===== config.mk =====
export PLATFORM = ihp-sg13g2
export DESIGN_NAME = signed_div_unit_flat
export DESIGN_NICKNAME = d
export VERILOG_FILES = /design/src/rtl/signed_div_unit_if.sv /design/src/rtl/signed_div_unit.sv /design/src/flat_wrapper.sv
export SDC_FILE = /design/constraint.sdc
export NUM_CORES = 1
export LEC_CHECK = 0
export CAP_MARGIN = 5
export CORE_ASPECT_RATIO = 0.6
export CORE_MARGIN = 20
export CORE_UTILIZATION = 60
export CTS_CLUSTER_DIAMETER = 50
export DETAILED_ROUTE_END_ITERATION = 8
export DONT_BUFFER_PORTS = 1
export PLACE_DENSITY = 0.83
export SKIP_LAST_GASP = 1
export SLEW_MARGIN = 30
export SYNTH_ARGS = -nofsm -noshare
export SYNTH_HDL_FRONTEND = slang
export SYNTH_SLANG_ARGS = --single-unit

===== constraint.sdc =====
create_clock -name clock -period 3.4 [get_ports clock]
set_clock_uncertainty 0.2 [all_clocks]
set_input_delay 0.34 -clock clock [delete_from_list [all_inputs] [get_ports clock]]
set_output_delay 0.34 -clock clock [all_outputs]
set_load 0.01 [all_outputs]

===== src/rtl/signed_div_unit_if.sv =====
// Divide handshake between the control unit (master) and the divider (slave).
// Operands come in from the A/B registers; quotient/remainder go out to LO/HI.
interface signed_div_unit_if #(
    parameter int WIDTH = 32
);
    logic             start;
    logic [WIDTH-1:0] dividend;
    logic [WIDTH-1:0] divisor;
    logic             busy;
    logic             done;
    logic             div0;
    logic [WIDTH-1:0] hi;
    logic [WIDTH-1:0] lo;

    modport master (
        output start, dividend, divisor,
        input  busy, done, div0, hi, lo
    );

    modport slave (
        input  start, dividend, divisor,
        output busy, done, div0, hi, lo
    );
endinterface


===== src/rtl/signed_div_unit.sv =====
// Iterative radix-2 restoring signed divider with MIPS div semantics:
// quotient truncates toward zero, remainder carries the dividend's sign.
// One quotient bit per cycle on operand magnitudes; signs fixed up at the end.
module signed_div_unit #(
    parameter int WIDTH = 32,
    parameter int CNT_W = 6
) (
    input  logic             clock,
    input  logic             reset,
    signed_div_unit_if.slave bus
);

    typedef enum logic [1:0] {IDLE, RUN, FIX, DONE} state_t;

    localparam logic [CNT_W-1:0] LAST_ITER = CNT_W'(WIDTH - 1);

    state_t           state_q;
    logic [WIDTH:0]   rem_q;       // partial remainder, one guard bit for the trial subtract
    logic [WIDTH-1:0] quo_q;       // dividend magnitude shifting out, quotient shifting in
    logic [WIDTH-1:0] dvs_q;       // divisor magnitude
    logic [CNT_W-1:0] count_q;
    logic             sign_quo_q;  // quotient must be negated
    logic             sign_rem_q;  // remainder must be negated
    logic             zero_q;      // divisor-zero operation in flight
    logic [WIDTH-1:0] hi_q;
    logic [WIDTH-1:0] lo_q;
    logic             busy_q;
    logic             done_q;
    logic             div0_q;

    logic [WIDTH-1:0] dvd_mag;
    logic [WIDTH-1:0] dvs_mag;
    logic [2*WIDTH:0] pair_shift;
    logic [WIDTH:0]   trial;
    logic [WIDTH:0]   rem_d;
    logic [WIDTH-1:0] quo_d;
    logic [WIDTH-1:0] hi_d;
    logic [WIDTH-1:0] lo_d;

    // Magnitudes, one restoring step, and the sign fix-up of the final result.
    always_comb begin
        // NOTE: every comb output gets a value on every path, so no latch is inferred.
        // The most negative value negates to itself, which read as unsigned is exactly 2^(WIDTH-1).
        dvd_mag    = bus.dividend[WIDTH-1] ? -bus.dividend : bus.dividend;
        dvs_mag    = bus.divisor[WIDTH-1]  ? -bus.divisor  : bus.divisor;

        pair_shift = {rem_q, quo_q} << 1;
        trial      = pair_shift[2*WIDTH:WIDTH] - {1'b0, dvs_q};
        if (!trial[WIDTH]) begin
            rem_d = trial;
            quo_d = {pair_shift[WIDTH-1:1], 1'b1};
        end else begin
            rem_d = pair_shift[2*WIDTH:WIDTH];
            quo_d = {pair_shift[WIDTH-1:1], 1'b0};
        end

        // Negating a zero magnitude yields zero, so there is no negative-zero case.
        lo_d = sign_quo_q ? -quo_q : quo_q;
        hi_d = sign_rem_q ? -rem_q[WIDTH-1:0] : rem_q[WIDTH-1:0];
    end

    // Control FSM and datapath registers; all handshake outputs are registered.
    always_ff @(posedge clock or negedge reset) begin
        if (!reset) begin
            state_q    <= IDLE;
            rem_q      <= '0;
            quo_q      <= '0;
            dvs_q      <= '0;
            count_q    <= '0;
            sign_quo_q <= 1'b0;
            sign_rem_q <= 1'b0;
            zero_q     <= 1'b0;
            hi_q       <= '0;
            lo_q       <= '0;
            busy_q     <= 1'b0;
            done_q     <= 1'b0;
            div0_q     <= 1'b0;
        end else begin
            // NOTE: non-blocking assignments so every register samples pre-edge values.
            case (state_q)
                IDLE: begin
                    done_q <= 1'b0;
                    div0_q <= 1'b0;
                    if (bus.start) begin
                        busy_q <= 1'b1;
                        if (bus.divisor == '0) begin
                            // Pass through FIX without touching HI/LO so div0 lands with done.
                            zero_q  <= 1'b1;
                            state_q <= FIX;
                        end else begin
                            zero_q     <= 1'b0;
                            sign_quo_q <= bus.dividend[WIDTH-1] ^ bus.divisor[WIDTH-1];
                            sign_rem_q <= bus.dividend[WIDTH-1];
                            quo_q      <= dvd_mag;
                            dvs_q      <= dvs_mag;
                            rem_q      <= '0;
                            count_q    <= '0;
                            state_q    <= RUN;
                        end
                    end
                end
                RUN: begin
                    rem_q   <= rem_d;
                    quo_q   <= quo_d;
                    count_q <= count_q + 1'b1;
                    if (count_q == LAST_ITER) begin
                        state_q <= FIX;
                    end
                end
                FIX: begin
                    if (!zero_q) begin
                        hi_q <= hi_d;
                        lo_q <= lo_d;
                    end
                    div0_q  <= zero_q;
                    done_q  <= 1'b1;
                    state_q <= DONE;
                end
                DONE: begin
                    done_q  <= 1'b0;
                    div0_q  <= 1'b0;
                    zero_q  <= 1'b0;
                    busy_q  <= 1'b0;
                    state_q <= IDLE;
                end
                default: begin
                    state_q <= IDLE;
                end
            endcase
        end
    end

    assign bus.busy = busy_q;
    assign bus.done = done_q;
    assign bus.div0 = div0_q;
    assign bus.hi   = hi_q;
    assign bus.lo   = lo_q;

endmodule

===== src/flat_wrapper.sv =====
// flat-port wrapper written by rule: the top's interface ports become plain ports
module signed_div_unit_flat 
#(
    parameter int WIDTH = 32,
    parameter int CNT_W = 6
)
  (clock, reset, bus_start, bus_dividend, bus_divisor, bus_busy, bus_done, bus_div0, bus_hi, bus_lo);
  signed_div_unit_if #(.WIDTH(WIDTH)) bus_i ();
  input  logic clock;
  input  logic reset;
  input wire logic [$bits(bus_i.start)-1:0] bus_start;
  input wire logic [$bits(bus_i.dividend)-1:0] bus_dividend;
  input wire logic [$bits(bus_i.divisor)-1:0] bus_divisor;
  output wire logic [$bits(bus_i.busy)-1:0] bus_busy;
  output wire logic [$bits(bus_i.done)-1:0] bus_done;
  output wire logic [$bits(bus_i.div0)-1:0] bus_div0;
  output wire logic [$bits(bus_i.hi)-1:0] bus_hi;
  output wire logic [$bits(bus_i.lo)-1:0] bus_lo;
  assign bus_i.start = bus_start;
  assign bus_i.dividend = bus_dividend;
  assign bus_i.divisor = bus_divisor;
  assign bus_busy = bus_i.busy;
  assign bus_done = bus_i.done;
  assign bus_div0 = bus_i.div0;
  assign bus_hi = bus_i.hi;
  assign bus_lo = bus_i.lo;
  signed_div_unit #(.WIDTH(WIDTH), .CNT_W(CNT_W)) u_core (.clock(clock), .reset(reset), .bus(bus_i));
endmodule

==> qor.yml, run 1 <==
status: "complete, but fails checks"
violations: "negative hold slack, max-fanout violations"
cts_setup_buffers: 0
cts_tree: "built"
routedLengthmetal2_mm: 22.0
cts_sinks: 174
wirelength_mm: 50.6
clk_latency_ns: 0.38
dieArea_um2: 53300
period_needed_ns: 2.97
cp_cell_sequence: "nor2b_1 > a221oi_1 > nand4_1 > a21oi_2 > o21ai_1 > a21oi_1 > nor4_2 > a221oi_1 > a221oi_1 > xnor2_1 > buf_2 > buf_1 > buf_8 > or4_1 > nand4_1"
drtIter0Drc: 817
wl_per_cell_um: 30.8
synth.distinct_cells: 34
syn_nets: 1604
portBuffers: 0
relSlewSlack_pct: 84.6
path_clk_slew_ns: 0.03
min_path_type: "in2async"
core.rowCount: 38
timing.setup.tns_ns: 0
ctsHoldBuffers: 54
yosys_warnings: 1
htreeDepth: 5
grt_overflow: 0
start_util_pct: 61.5
drv_slew: 0
pre_cts_ws_ns: 0.450
ant_nets: 0
grt_pass1_wl_mm: 76.6
grt_max_degree: 151
cp_max_fo: 8
cp-start-kind: "register"
required_ns: 3.42
n_antenna_cell: 0
leakage_nw: 877
drtPass1Iterations: 5
layout_setup_ws_ns: 0.426
final_common_cell: "nand2_1"
layout_common_cells: "222 x nand2_1, 208 x o21ai_1, 174 x dfrbpq_1"
via_count: 11200
syn2layout_area_growth_pct: 10.2
worst_pin_slew_ns: 0.387
syn_area_um2: 21600
cellPowerDensity_nw_per_um2: 462
fin_util_pct: 67.8
cts_resized: 0
whs_ns: -0.0947
grtUsageTotal_pct: 12.4
io_pins: 134
period_share_pct: 87.5
endpoint_kind: "register"
cts_buffers: 49
slowest_delay_ns: 0.28
via_per_inst: 6.83
gpl.final_weighted_congestion: 0.544
hold_viol: 83
ir_drop_uv: 11200
nets: 1699
cpMaxStageDelayCell: "nor2b_1"
synth-seq-area-share_pct: 39.4
n_tap_cell: 0
synth.avg_cell_area_um2: 14.1
layout-drive-gt1-share_pct: 3.89
dr_wl_metal4_mm: 2.26
dieHeight_um: 187
rsz0062_at_grt: "false"
cp.arrival_ns: 3.00
cts_buffer_depth: 3
ys_seq_elements: 174
maxCapViolations: 0
drc: 0
fillers: 1665
synthFlopType: "dfrbpq_1"
fp.dieW_um: 285
cts-root-buf: "buf_8"
drv_fanout: 1
post-dp-hpwl_mm: 37.4
crit_path_frequent_cell: "a221oi_1"
path_class: "reg2reg"
synthCells: 1537
antenna_found_initial: 0
core_area_um2: 35200
dr_wl_metal3_mm: 26.0
setup_violations: 0
grt_pass1_vias: 11200
fmax_ghz: 0.336
## where the power goes
group	switching, W	total, W	internal (W)
Sequential	0.000690	0.00454	0.00385
Combinational	0.00251	0.00437	0.00186
Clock	0.000696	0.00211	0.00141
## final cells by class
| type | count | area, um^2 | share of cell area (%) |
|---|---|---|---|
| multi-input cells | 1161 | 11500 | 48.4 |
| flip-flops and latches | 174 | 8520 | 35.8 |
| repair buffers | 180 | 1840 | 7.74 |
| clock buffers | 49 | 1500 | 6.31 |
| inverters | 66 | 359 | 1.51 |
| clock inverters | 14 | 76.2 | 0.320 |
## routing by layer
| layer | share of wire (%) | track usage, % |
|---|---|---|
| Metal4 | 4.5 | 0.277 |
| Metal3 | 51 | 22.6 |
| Metal2 | 43 | 26.9 |
| Metal5 | 0.73 | 0.193 |
## per-stage QoR
| step | cell area [um^2] | instances | power, W |
|---|---|---|---|
| global route | 23800 | 1644 | 0.0116 |
| finish | 23800 | 1644 | 0.0110 |
| floorplan | 21600 | 1537 | 0.00782 |
| global placement | 21300 | 1516 | 0.00849 |
| CTS | 23700 | 1633 | 0.0109 |
| detailed placement | 21300 | 1516 | 0.00868 |
## sequential cells by signal, indices dropped and copies added (netlist names)
register	cells
u_core.sign_rem_q	1
u_core.bus.done	1
u_core.sign_quo_q	1
u_core.quo_q	32
u_core.rem_q	32
u_core.bus.div0	1
u_core.zero_q	1
u_core.bus.lo	32
u_core.count_q	6
u_core.state_q	2
u_core.dvs_q	32
u_core.bus.hi	32
u_core.bus.busy	1
## synth_stat cells (11+ instances only)
| cell type | instances | area [um^2] |
|---|---|---|
| or4_1 | 33 | 479 |
| buf_1 | 94 | 682 |
| buf_2 | 25 | 227 |
| a21o_1 | 13 | 165 |
| nor4_1 | 15 | 163 |
| nand2b_1 | 46 | 417 |
| nand3_1 | 86 | 780 |
| xnor2_1 | 83 | 1200 |
| a21oi_1 | 69 | 626 |
| nor3_1 | 29 | 263 |
| a22oi_1 | 25 | 271 |
| dfrbpq_1 | 174 | 8520 |
| o21ai_1 | 208 | 1890 |
| buf_4 | 11 | 160 |
| nor2_1 | 85 | 617 |
| nand2_1 | 222 | 1610 |
| xor2_1 | 75 | 1090 |
| and2_1 | 17 | 154 |
| or2_1 | 27 | 245 |
| a221oi_1 | 11 | 160 |
| nand4_1 | 33 | 359 |
| nor2b_1 | 44 | 399 |
| inv_1 | 66 | 359 |
## worst max-delay path, delay by kind of cell (launching register included)
kind	cells	cell delay, ns
AOI/OAI and AO/OA	6	1.07
and+or+nand+nor	5	0.82
buffers and inverters	3	0.37
DFF	1	0.22
xor gates and xnor gates	1	0.13
## kinds of logic after synthesis
family                    after synthesis  share of synthesized area (%)
and+or+nand+nor                       667                           27.5
AOI/OAI and AO/OA                     328                           14.5
buffers and inverters                 202                           7.26
DFF                                   174                           39.4
xor gates and xnor gates              158                           10.6
muxes                                   8                          0.672
## worst paths after layout
path,startpoint,to,slack (ns),cells after the start
max in group asynchronous,reset,u_core.bus.hi[25],2.07,4
worst max register to register,u_core.dvs_q[0],u_core.rem_q[7],0.43,15
worst max-delay path,u_core.dvs_q[0],u_core.rem_q[7],0.43,15
worst min-delay path,reset,u_core.bus.hi[12],-0.09,0
min in group clock,bus_divisor[21],u_core.dvs_q[21],0,3
worst min register to register,u_core.count_q[5],u_core.count_q[5],0.10,2
Power figures use the tool's default switching activity.
==> run 2, diff against run 1 <==
Settings changed: ABC_AREA set to 1.
==> run 2 against run 1 <==
Against the previous run:
- the flow finishes with violations (negative hold slack, max-fanout violations, negative setup slack)
- core utilization grew 9.9 points
- area after synthesis decreased by 6.9%
- global-route usage is 1.1 points lower
==> qor.yml, run 2 <==
htreeDepth: 5  # unchanged
required_ns: 3.43  # was 3.42 ns
fillers: 1195  # was 1,665
cp.arrival_ns: 3.70  # was 3.00 ns
synth_common_cells: "185 x nand2_1, 174 x dfrbpq_1, 174 x nor2_1, 149 x a21oi_1, 120 x inv_1"  # was 222 x nand2_1, 208 x o21ai_1, 174 x dfrbpq_1, 94 x buf_1, 86 x nand3_1
grt_pass1_vias: 10100  # was 11,200
grtUsageTotal_pct: 11.2  # was 12.4%
cts_sinks: 174  # unchanged
gpl.final_weighted_congestion: 0.491  # was 0.544
endpoint_kind: "register"  # unchanged
fin_util_pct: 77.6  # was 67.8%
dr_wl_metal4_mm: 5.69  # was 2.26 mm
dieHeight_um: 182  # was 187 um
drtPass1Iterations: 5  # unchanged
synth-seq-area-share_pct: 42.4  # was 39.4%
period_share_pct: 108  # was 87.5%
core_area_um2: 32100  # was 35,200 um^2
n_tap_cell: 0  # unchanged
wl_per_cell_um: 28.8  # was 30.8 um
rsz0062_at_grt: "true"  # was false
status: "complete, but fails checks"  # unchanged
nets: 1803  # was 1,699
placed_cells: 1434  # was 1,516
leakage_nw: 678  # was 877 nW
clk_latency_ns: 0.37  # was 0.38 ns
synth.largest_area_cell: "dfrbpq_1"  # unchanged
yosys_warnings: 1  # unchanged
fin_cells: 1748  # was 1,644
synth.avg_cell_area_um2: 14.5  # was 14.1 um^2
synth_top_area_share_pct: 42.4  # was 39.4%
final_common_cell: "buf_1"  # was nand2_1
syn2layout_area_growth_pct: 24.0  # was 10.2%
grt_pass1_wl_mm: 68.0  # was 76.6 mm
cts_tree: "built"  # unchanged
path_class: "reg2reg"  # unchanged
worstReg2RegEnd: "u_core.rem_q[14]"  # was u_core.rem_q[7]
grt_overflow: 0  # unchanged
routedLengthmetal2_mm: 24.4  # was 22.0 mm
ant_nets: 0  # unchanged
path_delay_family: "simple AND/OR/NAND/NOR gates"  # was compound AO/OA/AOI/OAI gates
io_pins: 134  # unchanged
antenna_found_initial: 0  # unchanged
drc: 0  # unchanged
cts_buffer_depth: 3  # unchanged
fmax_ghz: 0.273  # was 0.336 GHz
via_per_inst: 6.48  # was 6.83
maxCapViolations: 0  # unchanged
syn_area_um2: 20100  # was 21,600 um^2
wirelength_mm: 50.3  # was 50.6 mm
dieArea_um2: 50300  # was 53,300 um^2
whs_ns: -0.0916  # was -0.0947 ns
synthCells: 1385  # was 1,537
grt_max_degree: 157  # was 151
ys_seq_elements: 174  # unchanged
cts_buffers: 49  # unchanged
synth.distinct_cells: 37  # was 34
cp_num_buf_inv: 21  # was 3
layout-drive-gt1-share_pct: 16.0  # was 3.89%
worst_pin_slew_ns: 0.387  # about the same
via_count: 11300  # was 11,200
start_util_pct: 62.6  # was 61.5%
fp.dieW_um: 276  # was 285 um
regToRegStartpoint: "u_core.dvs_q[2]"  # was u_core.dvs_q[0]
hold_viol: 126  # was 83
drv_slew: 0  # unchanged
n_antenna_cell: 0  # unchanged
synthFlopType: "dfrbpq_1"  # unchanged
cp_max_fo: 2  # was 8
power_w: 0.0118  # was 0.0110 W
synthTopCellsByArea: "dfrbpq_1 42%, xnor2_1 8.0%, a21oi_1 6.7%"  # was dfrbpq_1 39%, o21ai_1 8.7%, nand2_1 7.5%
drtIter0Drc: 1013  # was 817
ir_drop_uv: 11600  # was 11,200 uV
dr_wl_metal3_mm: 20.1  # was 26.0 mm
drv_fanout: 1  # unchanged
layout_common_cells: "265 x buf_1, 168 x dfrbpq_1, 165 x nor2_1"  # was 222 x nand2_1, 208 x o21ai_1, 174 x dfrbpq_1
cts-root-buf: "buf_8"  # unchanged
cpMaxStageDelayCell: "dfrbpq_1"  # was nor2b_1
syn_nets: 1452  # was 1,604
synth_most_common_cell: "nand2_1"  # unchanged
path_depth: 40  # was 15
path_clk_slew_ns: 0.03  # about the same
min_path_type: "in2async"  # unchanged
crit_path_frequent_cell: "buf_1"  # was a221oi_1
ff2ff_setup_slack_ns: -0.27  # was 0.43 ns
layout_setup_ws_ns: -0.270  # was 0.426 ns
violations: "negative hold slack, max-fanout violations, negative setup slack"  # was negative hold slack, max-fanout violations
slowest_delay_ns: 0.20  # was 0.28 ns
setup_violations: 36  # was 0
cp-start-kind: "register"  # unchanged
reg2reg_depth: 40  # was 15
portBuffers: 0  # unchanged
relSlewSlack_pct: 84.6  # about the same
post-dp-hpwl_mm: 30.0  # was 37.4 mm
period_needed_ns: 3.67  # was 2.97 ns
core.rowCount: 36  # was 38
cellPowerDensity_nw_per_um2: 474  # was 462 nW/um^2
run 2: worst max-delay path by stage:
stage / start / endpoint / slack [ns]
3_3_place_gp: bus_divisor[2] / u_core.quo_q[21] / -0.09
6_report: u_core.dvs_q[2] / u_core.rem_q[14] / -0.27
5_1_grt: u_core.dvs_q[0] / u_core.rem_q[14] / -0.47
2_1_floorplan: bus_divisor[2] / u_core.quo_q[1] / 0.18
4_1_cts: u_core.rem_q[2] / u_core.bus.hi[31] / 0.005
3_5_place_dp: bus_divisor[2] / u_core.rem_q[24] / -0.25
run 2: worst reg2reg max path, delay by kind of cell (launching register included):
kind / cells / stage delay [ns]
AND/OR/NAND/NOR: 18 / 1.54
buffers and inverters: 21 / 1.51
flip-flops: 1 / 0.20
AO/OA/AOI/OAI: 1 / 0.09
run 2: cells by family after synthesis:
kind of cell,count (synthesis),share of synthesized area [%]
simple gates,579,24.5
xor+xnor,143,10.3
flops,174,42.4
buf+inv,206,9.11
mux,1,0.0902
compound gates,282,13.6
run 2: report_power, final:
part / total, W / internal, W / switching, W
registers: 0.00476 / 0.00410 / 0.000657
clock network: 0.00212 / 0.00141 / 0.000712
logic: 0.00494 / 0.00219 / 0.00275
total: 0.0118 / 0.00770 / 0.00412
run 2: area by class of cell:
class / count / area (um^2) / share of cell area [%]
multi-input combinational: 1005 / 10100 / 40.3
sequential: 174 / 8530 / 34.2
timing repair buffer: 373 / 3960 / 15.9
clock buffer: 49 / 1500 / 6.03
inverter: 133 / 826 / 3.31
clock inverter: 14 / 76.2 / 0.305
run 2: what timing repair did:
| item | in CTS | in global routing |
|---|---|---|
| resized for setup | 10 | 115 |
| setup endpoints to repair | 35 | 87 |
| endpoints found under the hold margin | 74 | 0 |
| setup buffers | 47 | 143 |
| pin swaps | 1 | 59 |
| hold buffers | 68 | 0 |
run 2: layer usage:
metal	global-route usage, %	part of all wire (%)	vias to the layer above
Metal1	-	-	5361
Metal5	0	0.26	-
Metal4	0.755	11	22
Metal2	28.2	49	5185
Metal3	17.3	40	757
run 2: through the flow:
step / cell area [um^2] / setup TNS (ns) / worst slack (ns)
2_1_floorplan: 20100 / 0 / 0.184
3_3_place_gp: 20300 / -4.36 / -0.0883
3_5_place_dp: 20300 / -11.67 / -0.249
4_1_cts: 23400 / 0 / 0.00521
5_1_grt: 25000 / -20.55 / -0.467
6_report: 25000 / -4.38 / -0.270
==> run 3, diff against run 2 <==
Settings changed: HOLD_SLACK_MARGIN set to 0.03.
==> run 3 against run 2 <==
Against the previous run:
- highest routed layer unchanged
- global-route usage increased by 0.39 points
- the run still ends with negative hold slack, max-fanout violations, negative setup slack unresolved
- combinational power up 3%
- via count grew 0.69%
==> qor.yml, run 3 (same netlist as run 2, synthesis figures left out) <==
maxCapViolations: 0  # unchanged
setup_violations: 102  # was 36
final-seq-area_um2: 8530  # about the same
grtUsageTotal_pct: 11.6  # was 11.2%
power_w: 0.0120  # was 0.0118 W
dr_wl_metal3_mm: 20.8  # was 20.1 mm
grt_pass1_vias: 10300  # was 10,100
core.rowCount: 36  # unchanged
drc: 0  # unchanged
cp-startpoint: "bus_divisor[1]"  # was u_core.dvs_q[2]
fp.dieW_um: 276  # unchanged
nets: 1800  # was 1,803
drtIter0Drc: 1008  # was 1,013
core_area_um2: 32100  # unchanged
post-dp-hpwl_mm: 30.0  # unchanged
relSlewSlack_pct: 84.6  # about the same
layout-drive-gt1-share_pct: 17.5  # was 16.0%
dieArea_um2: 50300  # unchanged
portBuffers: 0  # unchanged
gpl.final_weighted_congestion: 0.491  # unchanged
path_class: "in2reg"  # was reg2reg
via_per_inst: 6.53  # was 6.48
drv_fanout: 1  # unchanged
status: "complete, but fails checks"  # unchanged
cpMaxStageDelayCell: "dlygate4sd3_1"  # was dfrbpq_1
endpoint_kind: "register"  # unchanged
antenna_found_initial: 0  # unchanged
grt_max_degree: 137  # was 157
dieHeight_um: 182  # unchanged
required_ns: 3.42  # was 3.43 ns
cts_tree: "built"  # unchanged
routedLengthmetal2_mm: 26.2  # was 24.4 mm
fmax_ghz: 0.266  # was 0.273 GHz
cts_buffers: 49  # unchanged
cts_buffer_depth: 3  # unchanged
worst_pin_slew_ns: 0.387  # about the same
rsz0062_at_grt: "true"  # unchanged
layout_common_cells: "234 x buf_1, 169 x dfrbpq_1, 155 x nor2_1"  # was 265 x buf_1, 168 x dfrbpq_1, 165 x nor2_1
dr_wl_metal4_mm: 5.34  # was 5.69 mm
hold_viol: 101  # was 126
min_path_type: "in2async"  # unchanged
wl_per_cell_um: 30.0  # was 28.8 um
multi_input_area_um2: 10100  # about the same
n_tap_cell: 0  # unchanged
drtPass1Iterations: 5  # unchanged
ir_drop_uv: 5300  # was 11,600 uV
path_clk_slew_ns: 0.03  # about the same
cp-start-kind: "input port"  # was register
ant_nets: 0  # unchanged
cp_max_fo: 3  # was 2
wirelength_mm: 52.4  # was 50.3 mm
path_delay_family: "buffers and inverters"  # was simple AND/OR/NAND/NOR gates
cellPowerDensity_nw_per_um2: 470  # was 474 nW/um^2
syn2layout_area_growth_pct: 26.9  # was 24.0%
start_util_pct: 62.6  # unchanged
period_share_pct: 111  # was 108%
cts_sinks: 174  # unchanged
period_needed_ns: 3.76  # was 3.67 ns
io_pins: 134  # unchanged
slowest_delay_ns: 0.41  # was 0.20 ns
whs_ns: -0.0811  # was -0.0916 ns
fillers: 1127  # was 1,195
violations: "negative hold slack, max-fanout violations, negative setup slack"  # unchanged
regToRegStartpoint: "u_core.dvs_q[0]"  # was u_core.dvs_q[2]
layout_setup_ws_ns: -0.362  # was -0.270 ns
htreeDepth: 5  # unchanged
leakage_nw: 668  # was 678 nW
clk_latency_ns: 0.38  # was 0.37 ns
grt_overflow: 0  # unchanged
final_common_cell: "buf_1"  # unchanged
drv_slew: 0  # unchanged
n_antenna_cell: 0  # unchanged
cp.arrival_ns: 3.79  # was 3.70 ns
cp_num_buf_inv: 28  # was 21
crit_path_frequent_cell: "buf_1"  # unchanged
cts-root-buf: "buf_8"  # unchanged
grt_pass1_wl_mm: 70.1  # was 68.0 mm
via_count: 11400  # was 11,300
==> run 3: cell count changes in the layout (fill, tap and decap cells not counted), moves of 7 or more <==
cell / change
buf_1: -31
dlygate4sd3_1: +13
nor2_1: -10
nor2_2: +10
buf_8: +8
nand2_1: +8
nand2_2: -8
buf_16: +7
==> run 3: power by group <==
part	switching, W	internal (W)
logic	0.00283	0.00227
clock network	0.000716	0.00141
registers	0.000670	0.00410
==> run 3: routing by layer <==
| layer | global-route usage [%] | share of wire [%] |
|---|---|---|
| Metal2 | 28.6 | 50 |
| Metal3 | 17.9 | 40 |
| Metal4 | 1.37 | 10 |
| Metal5 | 0 | 0.20 |
==> run 3: cell type report <==
| class | instances | share of cell area [%] |
|---|---|---|
| multi-input cells | 1005 | 39.7 |
| clock inverters | 14 | 0.298 |
| inverters | 133 | 3.32 |
| flip-flops and latches | 174 | 33.4 |
| clock buffers | 49 | 5.89 |
| repair buffers | 370 | 17.4 |
==> run 3: through the flow <==
step	worst slack, ns	area (um^2)	TNS (ns)	util (%)	cells
after floorplan	0.184	20100	0	-	1385
after global placement	-0.0883	20300	-4.36	63.2	1433
after detailed placement	-0.249	20300	-11.67	63.2	1434
after CTS	0.00521	23600	0	73.4	1625
after global routing	-0.539	25500	-31.99	79.5	1745
final	-0.362	25500	-6.55	79.5	1745
==> run 3: final timing paths <==
kind                                     end  slack, ns  depth (start not counted)
hold / removal              u_core.quo_q[23]      -0.08                          0
max in group asynchronous   u_core.bus.hi[8]       1.96                          4
min in group clock           u_core.dvs_q[3]       0.04                          4
setup reg to reg            u_core.rem_q[25]      -0.18                         41
hold reg to reg            u_core.count_q[4]       0.11                          2
setup / recovery            u_core.dvs_q[13]      -0.36                         41
==> run 3: what timing repair did <==
item | in CTS | in global routing
hold buffers | 81 | 0
gates resized for setup | 10 | 164
setup endpoints to repair | 35 | 106
hold endpoints to repair | 104 | 0
pin swaps | 1 | 54
setup buffers | 47 | 124
